`src/rtl/uart_rx.sv`:
```
// 8N1 UART receiver: two-flop line synchronizer, mid-bit sampling FSM and a
// small receive FIFO drained through a valid/ready handshake.
module uart_rx #(
  parameter int unsigned CLK_FREQ   = 48_000_000,
  parameter int unsigned BAUD_RATE  = 115_200,
  parameter int unsigned FIFO_DEPTH = 4
) (
  input  logic       clk,
  input  logic       rst,
  input  logic       rx,
  output logic [7:0] rx_data,
  output logic       rx_valid,
  input  logic       rx_ready,
  output logic       frame_err,
  output logic       overrun,
  output logic       rx_busy
);

  localparam int unsigned CLKS_PER_BIT = CLK_FREQ / BAUD_RATE;
  localparam int unsigned HALF_BIT     = CLKS_PER_BIT / 2;
  localparam int unsigned CNT_W        = $clog2(CLKS_PER_BIT);
  localparam int unsigned PTR_W        = $clog2(FIFO_DEPTH);
  localparam int unsigned FCNT_W       = PTR_W + 1;

  localparam logic [CNT_W-1:0]  BIT_LAST  = CNT_W'(CLKS_PER_BIT - 1);
  localparam logic [CNT_W-1:0]  HALF_LAST = CNT_W'(HALF_BIT - 1);
  localparam logic [FCNT_W-1:0] FIFO_FULL = FCNT_W'(FIFO_DEPTH);

  typedef enum logic [2:0] {
    S_IDLE,
    S_START,
    S_DATA,
    S_STOP,
    S_WAIT_IDLE
  } state_e;

  logic              rx_meta_q, rx_s_q;
  state_e            state_q, state_d;
  logic [CNT_W-1:0]  cnt_q, cnt_d;
  logic [2:0]        bit_idx_q, bit_idx_d;
  logic [7:0]        shift_q, shift_d;
  logic              push_req;
  logic              frame_err_q, frame_err_d;
  logic              overrun_q, overrun_d;

  logic [7:0]        mem_q [FIFO_DEPTH];
  logic [7:0]        mem_d [FIFO_DEPTH];
  logic [PTR_W-1:0]  wr_ptr_q, wr_ptr_d;
  logic [PTR_W-1:0]  rd_ptr_q, rd_ptr_d;
  logic [FCNT_W-1:0] count_q, count_d;
  logic [7:0]        data_q, data_d;
  logic              pop, full, push_ok;

  always_ff @(posedge clk) begin
    if (rst) begin
      rx_meta_q <= 1'b1;
      rx_s_q    <= 1'b1;
    end else begin
      rx_meta_q <= rx;
      rx_s_q    <= rx_meta_q;
    end
  end

  always_comb begin
    state_d     = state_q;
    cnt_d       = cnt_q;
    bit_idx_d   = bit_idx_q;
    shift_d     = shift_q;
    push_req    = 1'b0;
    frame_err_d = 1'b0;
    case (state_q)
      S_IDLE: begin
        cnt_d = '0;
        if (!rx_s_q) state_d = S_START;
      end
      S_START: begin
        if (cnt_q == HALF_LAST) begin
          cnt_d     = '0;
          bit_idx_d = '0;
          state_d   = rx_s_q ? S_IDLE : S_DATA;
        end else begin
          cnt_d = cnt_q + 1'b1;
        end
      end
      S_DATA: begin
        if (cnt_q == BIT_LAST) begin
          cnt_d            = '0;
          shift_d[bit_idx_q] = rx_s_q;
          bit_idx_d        = bit_idx_q + 3'd1;
          if (bit_idx_q == 3'd7) state_d = S_STOP;
        end else begin
          cnt_d = cnt_q + 1'b1;
        end
      end
      S_STOP: begin
        if (cnt_q == BIT_LAST) begin
          cnt_d = '0;
          if (rx_s_q) begin
            push_req = 1'b1;
            state_d  = S_IDLE;
          end else begin
            frame_err_d = 1'b1;
            state_d     = S_WAIT_IDLE;
          end
        end else begin
          cnt_d = cnt_q + 1'b1;
        end
      end
      S_WAIT_IDLE: begin
        if (rx_s_q) state_d = S_IDLE;
      end
      default: state_d = S_IDLE;
    endcase
  end

  // A full FIFO still accepts a push when the head is popped in the same cycle.
  always_comb begin
    pop       = rx_ready && (count_q != '0);
    full      = (count_q == FIFO_FULL);
    push_ok   = push_req && (!full || pop);
    overrun_d = push_req && full && !pop;
    mem_d     = mem_q;
    wr_ptr_d  = wr_ptr_q;
    rd_ptr_d  = rd_ptr_q;
    count_d   = count_q;
    if (push_ok) begin
      mem_d[wr_ptr_q] = shift_q;
      wr_ptr_d        = wr_ptr_q + 1'b1;
    end
    if (pop) rd_ptr_d = rd_ptr_q + 1'b1;
    case ({push_ok, pop})
      2'b10:   count_d = count_q + 1'b1;
      2'b01:   count_d = count_q - 1'b1;
      default: count_d = count_q;
    endcase
    data_d = (count_d != '0) ? mem_d[rd_ptr_d] : '0;
  end

  always_ff @(posedge clk) begin
    if (rst) begin
      state_q     <= S_IDLE;
      cnt_q       <= '0;
      bit_idx_q   <= '0;
      shift_q     <= '0;
      frame_err_q <= 1'b0;
      overrun_q   <= 1'b0;
      wr_ptr_q    <= '0;
      rd_ptr_q    <= '0;
      count_q     <= '0;
      data_q      <= '0;
      for (int unsigned i = 0; i < FIFO_DEPTH; i++) mem_q[i] <= '0;
    end else begin
      state_q     <= state_d;
      cnt_q       <= cnt_d;
      bit_idx_q   <= bit_idx_d;
      shift_q     <= shift_d;
      frame_err_q <= frame_err_d;
      overrun_q   <= overrun_d;
      wr_ptr_q    <= wr_ptr_d;
      rd_ptr_q    <= rd_ptr_d;
      count_q     <= count_d;
      data_q      <= data_d;
      mem_q       <= mem_d;
    end
  end

  assign rx_data   = data_q;
  assign rx_valid  = (count_q != '0);
  assign frame_err = frame_err_q;
  assign overrun   = overrun_q;
  assign rx_busy   = (state_q != S_IDLE);

endmodule

```
`config.mk`:
```
export PLATFORM = ihp-sg13g2
export DESIGN_NAME = uart_rx
export DESIGN_NICKNAME = d
export VERILOG_FILES = /design/src/rtl/uart_rx.sv
export SDC_FILE = /design/constraint.sdc
export NUM_CORES = 1
export LEC_CHECK = 0
export ABC_AREA = 1
export BUFFER_PORTS_ARGS = -buffer_cell sg13g2_buf_2
export CAP_MARGIN = 15
export CORE_AREA = 18 18 136 139
export CTS_CLUSTER_DIAMETER = 50
export DETAILED_ROUTE_END_ITERATION = 16
export DIE_AREA = 0 0 154 157
export GPL_TIMING_DRIVEN = 0
export PLACE_DENSITY_LB_ADDON = 0.25
export SLEW_MARGIN = 5
export SYNTH_ARGS = -nofsm -noshare
export SYNTH_HDL_FRONTEND = slang
export SYNTH_SLANG_ARGS = --single-unit
```
`constraint.sdc`:
```
create_clock -name clk -period 1.39 [get_ports clk]
set_input_delay 0.2085 -clock clk [delete_from_list [all_inputs] [get_ports clk]]
set_output_delay 0.2085 -clock clk [all_outputs]
set_load 0.02 [all_outputs]
```
==> results.yml, run 1 <==
status:
  status: "complete, but fails checks"
  violations: "fanout limit, setup timing"
critical_path:
  path_class: "reg -> reg"
  required_ns: 1.60
  start_kind: "flop"
  crit_path_end_kind: "flop"
  reg2reg_depth: 13
  rrSetupSlack_ns: -0.26
  critPathMaxFanout: 8
  r2r-start: "state_q[2]"
  worst_ep_arrival_time_ns: 1.86
  worstReg2RegEnd: "rx_data[1]"
  crit_end: "rx_data[1]"
  startpoint: "state_q[2]"
global_route:
  grt_util_metal2_pct: 21.90
  grt_pass1_vias: 3396
  use_metal4_pct: 0.07775
  grt_usage_pct: 7.729
  grt_first_pass_wirelength_mm: 20.95
  grt_start_max_net_pins: 17
  grt.busiest_layer: "Metal2"
  grtUsagemetal3_pct: 10.50
  antenna_found_initial: 0
  grt_overflow: 0
timing:
  fmax_mhz: 606.5
  holdWs_ns: 0.03400
  finalCritPeriodShare_pct: 118.6
  period_minus_slack_ns: 1.649
  timing.final.ws_setup_ns: -0.2588
  worstMarginPinSlew_ns: 0.2372
  finalSetupViolations: 26
  slew_headroom_pct: 90.54
  rsz0062_at_grt: "yes"
  skew_ns: 0.004146
  drv_fanout: 1
  final_hold_viol_count: 0
  final_max_slew_viol_count: 0
power:
  p_int_mw: 4.721
  p_comb_share_pct: 26.0
  switchingPower_mw: 1.575
  ir_worst_vdd_mv: 10.10
  p_per_area_mw_per_mm2: 715.0
  seq_power_share_pct: 51.1
  pwr-share-clk_pct: 22.9
  p_leak_nw: 357.0
  switching_share_pct: 25.02
detailed_routing:
  routed_wl_mm: 13.40
  wl_per_cell_um: 21.00
  drtIter0Drc: 269
  drtPass1Iterations: 5
  via_count: 3519
  ant_nets: 0
  via_per_inst: 5.516
  wl_metal3_mm: 5.058
  metal2Wirelength_mm: 7.357
  post-route-drc-count: 0
  dr_wl_metal4_um: 985
logic_synthesis:
  ys_ff_latch: 74
  synth.top_cell.area_share_pct: 53.31
  synthesis.area_mm2: 0.006800
  synth_cell_types: 28
  yosysSeqAreaShare_pct: 53.31
  avgSynthCellArea_um2: 14.88
  syn_inst: 457
  synth_ff_type: "dfrbpq_1"
  synth_area_leaders: "dfrbpq_1 53%, nand2_1 9.7%, a21oi_1 6.3%"
  ys.warnings.count: 1
  synth_top_cell_by_area: "dfrbpq_1"
  synth_commonest_cells: "91 x nand2_1, 74 x dfrbpq_1, 47 x a21oi_1, 45 x nand3_1, 44 x inv_1"
  yosysMostFrequentCell: "nand2_1"
cts:
  hold_buffers: 0
  htreeDepth: 4
  clockBufferDepth: 2
  cts_made_buffers: 17
  clock_latency_ns: 0.33
  cts_tree: "built"
  cts-root-buf: "buf_4"
  cts.sinks: 74
  path_clk_slew_ns: 0.03
cells_and_area:
  drive_above_1_share_pct: 19.28
  final_nets: 638
  diodes: 0
  post-route-util_pct: 63.91
  areaGrowthSynthToFinish_pct: 29.51
die:
  die_y_um: 157
  core_region_area_mm2: 0.01378
  std_cell_rows: 31
  dieArea_mm2: 0.02418
  ios: 16
  start_util_pct: 49.35
  n_tap_cell: 0
  die_x_um: 154
placed_design:
  io_buffers: 14
  gp_congestion: 0.4431
  dp_hpwl_mm: 9.609
hold_path:
  min_path_type: "in -> reg"
job:
  maxCapViolCount: 0
## state kept, by name, summed over array words and instances (netlist names), 2 cells and up
name	count
cnt_q	9
wr_ptr_q	2
mem_q	32
bit_idx_q	3
state_q	3
rd_ptr_q	2
shift_q	8
rx_data	8
count_q	3
## layout by cell type (no fill, tap or decap), types with 10 or more instances in the layout
cell and instances:
buf_2 22, o21ai_1 23, a21oi_1 37, buf_8 23, nand2_1 67, a21oi_2 10
inv_1 44, buf_1 69, nor3_1 12, dfrbpq_2 10, nor2_1 38, dfrbpq_1 64
tiehi 74, nand2_2 28, nand3_1 45
## power by group through the flow
| stage | Combinational [mW] | Clock (mW) | Sequential, mW |
|---|---|---|---|
| 2_1_floorplan | 0.961 | 0 | 3.28 |
| 3_3_place_gp | 1.34 | 0 | 3.23 |
| 3_5_place_dp | 1.42 | 0 | 3.24 |
| 4_1_cts | 1.55 | 1.47 | 3.22 |
| 5_1_grt | 1.82 | 1.56 | 3.23 |
| 6_report | 1.63 | 1.44 | 3.22 |
## worst min path at each step
stage	slack, ns	to	startpoint	cells after the start
finish	0.03	rx_meta_q	rx	2
floorplan	0.25	rx_s_q	rx_meta_q	1
detailed placement	0.26	rx_s_q	rx_meta_q	1
global placement	0.26	rx_s_q	rx_meta_q	1
global route	0.03	rx_meta_q	rx	2
CTS	0.02	rx_meta_q	rx	2
## final cells by class
type / instances / area (um^2)
Buffer: 14 / 121.6
Clock buffer: 17 / 391.9
Clock inverter: 6 / 32.66
Fill cell: 705 / 4973
Inverter: 48 / 293.9
Multi-Input combinational cell: 318 / 2938
Sequential cell: 74 / 3643
Tie cell: 74 / 537.1
Timing Repair Buffer: 87 / 849.1
## through the flow
stage | setup TNS (ns) | setup WS [ns] | cells | instance area, um^2 | power, mW
floorplan | 0 | 0.02766 | 530 | 7330 | 4.245
global placement | -3.346 | -0.3265 | 544 | 7457 | 4.577
detailed placement | -14.94 | -0.6214 | 562 | 7588 | 4.659
CTS | -1.367 | -0.1792 | 617 | 8441 | 6.241
global route | -8.061 | -0.3743 | 638 | 8807 | 6.607
finish | -2.574 | -0.2588 | 638 | 8807 | 6.297
## routing by layer
layer   vias to the layer above  share of wire (%)
Metal1                     1847                  -
Metal2                     1529                 55
Metal3                      143                 38
Metal4                        0                7.4
Metal5                        -                  0
## critical path, cell delays in order, from the launching register on
cell and delay, ns:
dfrbpq_2 0.20, buf_16 0.08, nor3_2 0.11, nand2_2 0.09, nor3_2 0.17, nand3_1 0.13, buf_2 0.12, buf_4 0.10
inv_4 0.06, nand2_1 0.09, nand3_1 0.06, nand3_1 0.15, nand2_1 0.07, nor2b_1 0.09
## timing repair
action                                  CTS  global route
pin swaps                                17            17
resized for setup                        40            48
endpoints found under the setup margin   56            60
setup buffers                            46            27
## kinds of logic after synthesis
kind of cell	Yosys count	share of synthesized area, %
and+or+nand+nor	242	29.86
DFF	74	53.31
AOI/OAI and AO/OA	72	9.765
buffers and inverters	64	6.110
xor gates and xnor gates	4	0.8538
other	1	0.1067
Note: power is estimated with default switching activity, not from simulation.
==> run 2: changes to the inputs <==
--- a/config.mk
+++ b/config.mk
@@ -5,13 +5,12 @@
 export SDC_FILE = /design/constraint.sdc
 export NUM_CORES = 1
 export LEC_CHECK = 0
-export ABC_AREA = 1
 export BUFFER_PORTS_ARGS = -buffer_cell sg13g2_buf_2
 export CAP_MARGIN = 15
-export CORE_AREA = 18 18 136 139
+export CORE_AREA = 18 18 142 145
 export CTS_CLUSTER_DIAMETER = 50
 export DETAILED_ROUTE_END_ITERATION = 16
-export DIE_AREA = 0 0 154 157
+export DIE_AREA = 0 0 160 163
 export GPL_TIMING_DRIVEN = 0
 export PLACE_DENSITY_LB_ADDON = 0.25
 export SLEW_MARGIN = 5
==> run 2 against run 1 <==
  * The flow still finishes with violations (fanout limit, setup timing)
  * Critical path depth is 1 lower
  * Synthesized area up 10%
  * Sequential share of layout area decreased by 3.8 points
  * Setup slack better by 0.14 ns
  * Global-route usage hardly changed
  * Fmax rose by 9.3%
  * Register-to-register slack improved by 0.14 ns
  * Sequential power is 11% lower
  * Non-clock buffer count rose by 18
  * Clock power barely moved
==> results.yml, run 2 <==
status:
  status: "complete, but fails checks"
  violations: "fanout limit, setup timing"
critical_path:
  cpPeakStageDelay_ns: 0.17
  cp_slowest_cell: "dfrbpq_1"
  start_kind: "flop"
  critPathMaxFanout: 8
  path_cells: "buf_4, buf_8, nor3_2, buf_2, inv_4, a221oi_1, buf_2, xnor2_1, nand3_1, buf_4, nor2b_2, nor3_2"
  worst_ep_arrival_time_ns: 1.71
  crit_buf_inv: 6
  critPathTopFamily: "buffers and inverters"
  crit_path_end_kind: "flop"
  path_class: "reg -> reg"
  required_ns: 1.59
global_route:
  antenna_found_initial: 0
  grt_overflow: 0
  grt_usage_pct: 7.764
  grt_pass1_vias: 3653
  grt_start_max_net_pins: 17
  grt_first_pass_wirelength_mm: 23.27
logic_synthesis:
  yosysMostFrequentCell: "nand2_1"
  ys.warnings.count: 1
  synth_cell_types: 35
  synth_area_leaders: "dfrbpq_1 48%, nand2_1 7.7%, a21oi_1 6.9%"
  yosysSeqAreaShare_pct: 48.47
  synth_commonest_cells: "79 x nand2_1, 74 x dfrbpq_1, 57 x a21oi_1, 48 x nor2_1, 21 x o21ai_1"
  ys_ff_latch: 74
  synth_top_cell_by_area: "dfrbpq_1"
  synthesis.area_mm2: 0.007479
  synth_ff_type: "dfrbpq_1"
  syn_inst: 469
  synth.top_cell.area_share_pct: 48.47
  avgSynthCellArea_um2: 15.95
cells_and_area:
  largest_reg_flops: 32
  final_common_cell: "tiehi"
  fillers: 741
  diodes: 0
  final_nets: 646
  areaGrowthSynthToFinish_pct: 29.65
  largestRegisters: "mem_q x32, cnt_q x9"
  fin_area_mm2: 0.009696
  seq_area_mm2: 0.003638
  multi_input_area_mm2: 0.003703
  final_cells: 646
  layout_common_cells: "74 x tiehi, 67 x dfrbpq_1, 62 x buf_1"
  drive_above_1_share_pct: 26.63
  regMostFlops: "mem_q"
  post-route-util_pct: 63.01
timing:
  final_hold_viol_count: 0
  rsz0062_at_grt: "yes"
  timing.final.ws_setup_ns: -0.1191
  worstMarginPinSlew_ns: 0.2923
  fmax_mhz: 662.6
  skew_ns: 0.009017
  finalSetupViolations: 34
  slew_headroom_pct: 88.34
  period_minus_slack_ns: 1.509
  drv_fanout: 1
  final_max_slew_viol_count: 0
  finalCritPeriodShare_pct: 108.6
die:
  dieArea_mm2: 0.02608
  die_x_um: 160
  die_y_um: 163
  start_util_pct: 48.60
  n_tap_cell: 0
  ios: 16
  std_cell_rows: 33
  core_region_area_mm2: 0.01539
placed_design:
  pre_cts_slack_ns: -0.4342
  dp_hpwl_mm: 10.07
  gp_congestion: 0.4465
  dp.cells: 575
  dpl_cell_area_mm2: 0.008274
  io_buffers: 14
cts:
  htreeDepth: 4
  clockBufferDepth: 2
  path_clk_slew_ns: 0.04
  hold_buffers: 0
  cts-root-buf: "buf_4"
  cts.sinks: 74
  cts_made_buffers: 17
  clock_latency_ns: 0.33
  cts_tree: "built"
power:
  p_leak_nw: 420.2
  ir_worst_vdd_mv: 5.324
  power_mw: 4.448
  p_per_area_mw_per_mm2: 458.7
detailed_routing:
  drtPass1Iterations: 4
  via_count: 3780
  ant_nets: 0
  drtIter0Drc: 301
  post-route-drc-count: 0
  routed_wl_mm: 14.77
  wl_per_cell_um: 22.87
  via_per_inst: 5.851
job:
  maxCapViolCount: 0
hold_path:
  min_path_type: "in -> reg"
[run 2: final cells by class]
class,count,share of cell area [%]
inverters,10,0.6175
clock inverters,6,0.3368
clock buffers,17,4.042
tie cells,74,5.539
plain buffers,34,4.435
repair buffers,85,9.319
multi-input cells,346,38.19
flip-flops and latches,74,37.52
[run 2: cells by family (layout without fill, tap and decap cells)]
kind of cell              count (synthesis)  after routing  synth area share, %
and+or+nand+nor                         232            232                27.85
DFF                                      74             74                48.47
xor gates and xnor gates                 14             14                2.717
buffers and inverters                    48            152                6.235
AOI/OAI and AO/OA                        85             85                10.72
other                                     1             74              0.09704
muxes                                    15             15                3.906
[run 2: where the power goes]
part	internal [mW]	switching, mW	total [mW]
logic	0.0233	0.0728	0.0961
registers	2.88	0.00181	2.88
clock network	0.879	0.591	1.47
[run 2: what timing repair did]
action                                  4_1_cts  5_1_grt
resized for setup                            39       87
setup buffers                                27       26
pin swaps                                    17       67
endpoints found under the setup margin       48       53
[run 2: worst paths after layout]
path | startpoint | to | slack [ns] | cells after the start
worst max-delay path | count_q[0] | rx_data[5] | -0.12 | 12
worst min-delay path | rx | rx_meta_q | 0.05 | 2
worst max register to register | count_q[0] | rx_data[5] | -0.12 | 12
worst min register to register | rx_meta_q | rx_s_q | 0.28 | 1
[run 2: metrics by stage]
step,hold WS (ns),setup TNS (ns)
after floorplan,0.2665,0
after global placement,0.2693,-3.073
after detailed placement,0.2723,-8.741
after CTS,0.03040,-0.06021
after global routing,0.03649,-4.817
final,0.04518,-1.050
[run 2: worst register-to-register path, delay by kind of cell, from the launching register on]
family / cells / stage delay, ns
flip-flops: 1 / 0.17
buffers and inverters: 6 / 0.57
XOR/XNOR: 1 / 0.09
AO/OA/AOI/OAI: 1 / 0.16
AND/OR/NAND/NOR: 4 / 0.39
[run 2: layer usage]
layer,track usage [%],wire length (um)
Metal2,21.31,8146
Metal3,11.10,5904
Metal4,0,722
Metal5,0,0
==> run 3: changes to the inputs <==
--- a/config.mk
+++ b/config.mk
@@ -7,10 +7,11 @@
 export LEC_CHECK = 0
 export BUFFER_PORTS_ARGS = -buffer_cell sg13g2_buf_2
 export CAP_MARGIN = 15
-export CORE_AREA = 18 18 142 145
+export CORE_AREA = 18 18 136 151
+export CTS_BUF_LIST = sg13g2_buf_4
 export CTS_CLUSTER_DIAMETER = 50
 export DETAILED_ROUTE_END_ITERATION = 16
-export DIE_AREA = 0 0 160 163
+export DIE_AREA = 0 0 154 169
 export GPL_TIMING_DRIVEN = 0
 export PLACE_DENSITY_LB_ADDON = 0.25
 export SLEW_MARGIN = 5
==> run 3 against run 2 <==
  * The flow still finishes with violations (fanout limit, setup timing)
  * Non-clock buffer count fell by 3
  * Sequential share of layout area is 0.81 points higher
  * Combinational power down 2.7%
  * Hold slack improved by 0.045 ns
  * Count of clock-buffer cells in the layout did not move
  * Largest power group unchanged
  * Design area fell by 2.0%
  * Utilization is 0.12 points lower
  * Clock power decreased by 35%
  * Highest routed layer unchanged
  * Wire length rose by 1.8%
  * Via count rose by 0.85%
  * Global-route usage is 0.073 points higher
==> results.yml, run 3 (synthesis gave the netlist of run 2 again) <==
status:
  status: "complete, but fails checks"
  violations: "fanout limit, setup timing"
timing:
  rsz0062_at_grt: "yes"
  final_hold_viol_count: 0
  finalCritPeriodShare_pct: 103.1
  worstMarginPinSlew_ns: 0.3006
  fmax_mhz: 697.9
  timing.final.ws_setup_ns: -0.04286
  slew_headroom_pct: 88.01
  holdWs_ns: 0.08985
  finalSetupViolations: 15
  skew_ns: 0.01086
  period_minus_slack_ns: 1.433
  final_max_slew_viol_count: 0
  fin_tns_setup_ns: -0.3097
  drv_fanout: 1
cells_and_area:
  final_common_cell: "tiehi"
  fillers: 769
  diodes: 0
  areaGrowthSynthToFinish_pct: 27.10
  multi_input_area_mm2: 0.003672
  regMostFlops: "mem_q"
  largest_reg_flops: 32
  layout_common_cells: "74 x tiehi, 67 x buf_1, 64 x dfrbpq_1"
  post-route-util_pct: 62.89
  largestRegisters: "mem_q x32, cnt_q x9"
  seq_area_mm2: 0.003643
  drive_above_1_share_pct: 24.42
  fin_area_mm2: 0.009506
  final_nets: 643
cts:
  cts.sinks: 74
  cts-root-buf: "buf_4"
  cts_tree: "built"
  hold_buffers: 0
  clockBufferDepth: 2
  clock_latency_ns: 0.29
  htreeDepth: 4
  cts_made_buffers: 17
  path_clk_slew_ns: 0.05
detailed_routing:
  post-route-drc-count: 0
  wl_metal3_mm: 5.834
  wl_per_cell_um: 23.38
  routed_wl_mm: 15.03
  ant_nets: 0
  drtPass1Iterations: 5
  dr_wl_metal4_um: 838
  via_count: 3812
  metal2Wirelength_mm: 8.360
  via_per_inst: 5.928
  drtIter0Drc: 318
critical_path:
  required_ns: 1.55
  path_class: "reg -> reg"
  path_common_cell: "buf_1"
  path_cells: "buf_8, buf_8, nand2_2, buf_1, buf_1, buf_1, nor4_2, nand3_1, buf_4, nor2b_2, nor3_2"
  critPathTopFamily: "simple AND/OR/NAND/NOR gates"
  crit_path_end_kind: "flop"
  start_kind: "flop"
  cpPeakStageDelay_ns: 0.22
  crit_buf_inv: 6
  cp_slowest_cell: "nor4_2"
  worst_ep_arrival_time_ns: 1.59
  critPathMaxFanout: 8
power:
  ir_worst_vdd_mv: 4.343
  p_leak_nw: 400.5
  p_per_area_mw_per_mm2: 413.5
placed_design:
  dpl_cell_area_mm2: 0.008274
  io_buffers: 14
  dp_hpwl_mm: 10.31
  pre_cts_slack_ns: -0.4246
  gp_congestion: 0.4411
hold_path:
  min_path_type: "in -> reg"
die:
  dieArea_mm2: 0.02603
  die_x_um: 154
  ios: 16
  n_tap_cell: 0
  std_cell_rows: 34
  core_region_area_mm2: 0.01511
  start_util_pct: 49.48
  die_y_um: 169
global_route:
  grt_pass1_vias: 3560
  grt_overflow: 0
  antenna_found_initial: 0
  grt_usage_pct: 7.837
  grt_first_pass_wirelength_mm: 23.13
  grt_start_max_net_pins: 17
job:
  maxCapViolCount: 0
-- run 3: cell count changes in the layout (fill, tap and decap cells not counted), sizes merged --
cell,change
buf,-3
-- run 3: final timing paths --
path	endpoint	from	cells after the start	slack [ns]
setup / recovery	rx_data[5]	state_q[1]	11	-0.04
hold / removal	rx_meta_q	rx	2	0.09
setup reg to reg	rx_data[5]	state_q[1]	11	-0.04
hold reg to reg	rx_s_q	rx_meta_q	1	0.29
-- run 3: routing by layer --
layer | GRT usage [%] | share of wire [%]
Metal3 | 10.81 | 39
Metal4 | 0.3180 | 5.6
Metal2 | 21.60 | 56
Metal5 | 0 | 0
-- run 3: per-stage QoR --
stage               instances  power [mW]
global placement          556       2.984
detailed placement        575       2.993
floorplan                 542       2.966
finish                    643       3.930
global route              643       4.038
CTS                       627       3.942
-- run 3: where the power goes --
group | internal [mW] | switching [mW] | total, mW
Combinational | 0.0214 | 0.0721 | 0.0935
Clock | 0.458 | 0.503 | 0.961
Sequential | 2.87 | 0.00228 | 2.88
-- run 3: final cells by class --
class,count,area share [%]
plain buffers,32,4.276
clock buffers,17,2.596
clock inverters,6,0.3436
inverters,10,0.5917
multi-input cells,346,38.63
flip-flops and latches,74,38.33
tie cells,74,5.650
repair buffers,84,9.582
-- run 3: repair_timing --
| action | CTS | global route |
|---|---|---|
| setup buffers | 32 | 20 |
| pin swaps | 18 | 51 |
| setup endpoints to repair | 50 | 55 |
| resized for setup | 38 | 74 |
| endpoints found under the hold margin | 0 | 0 |
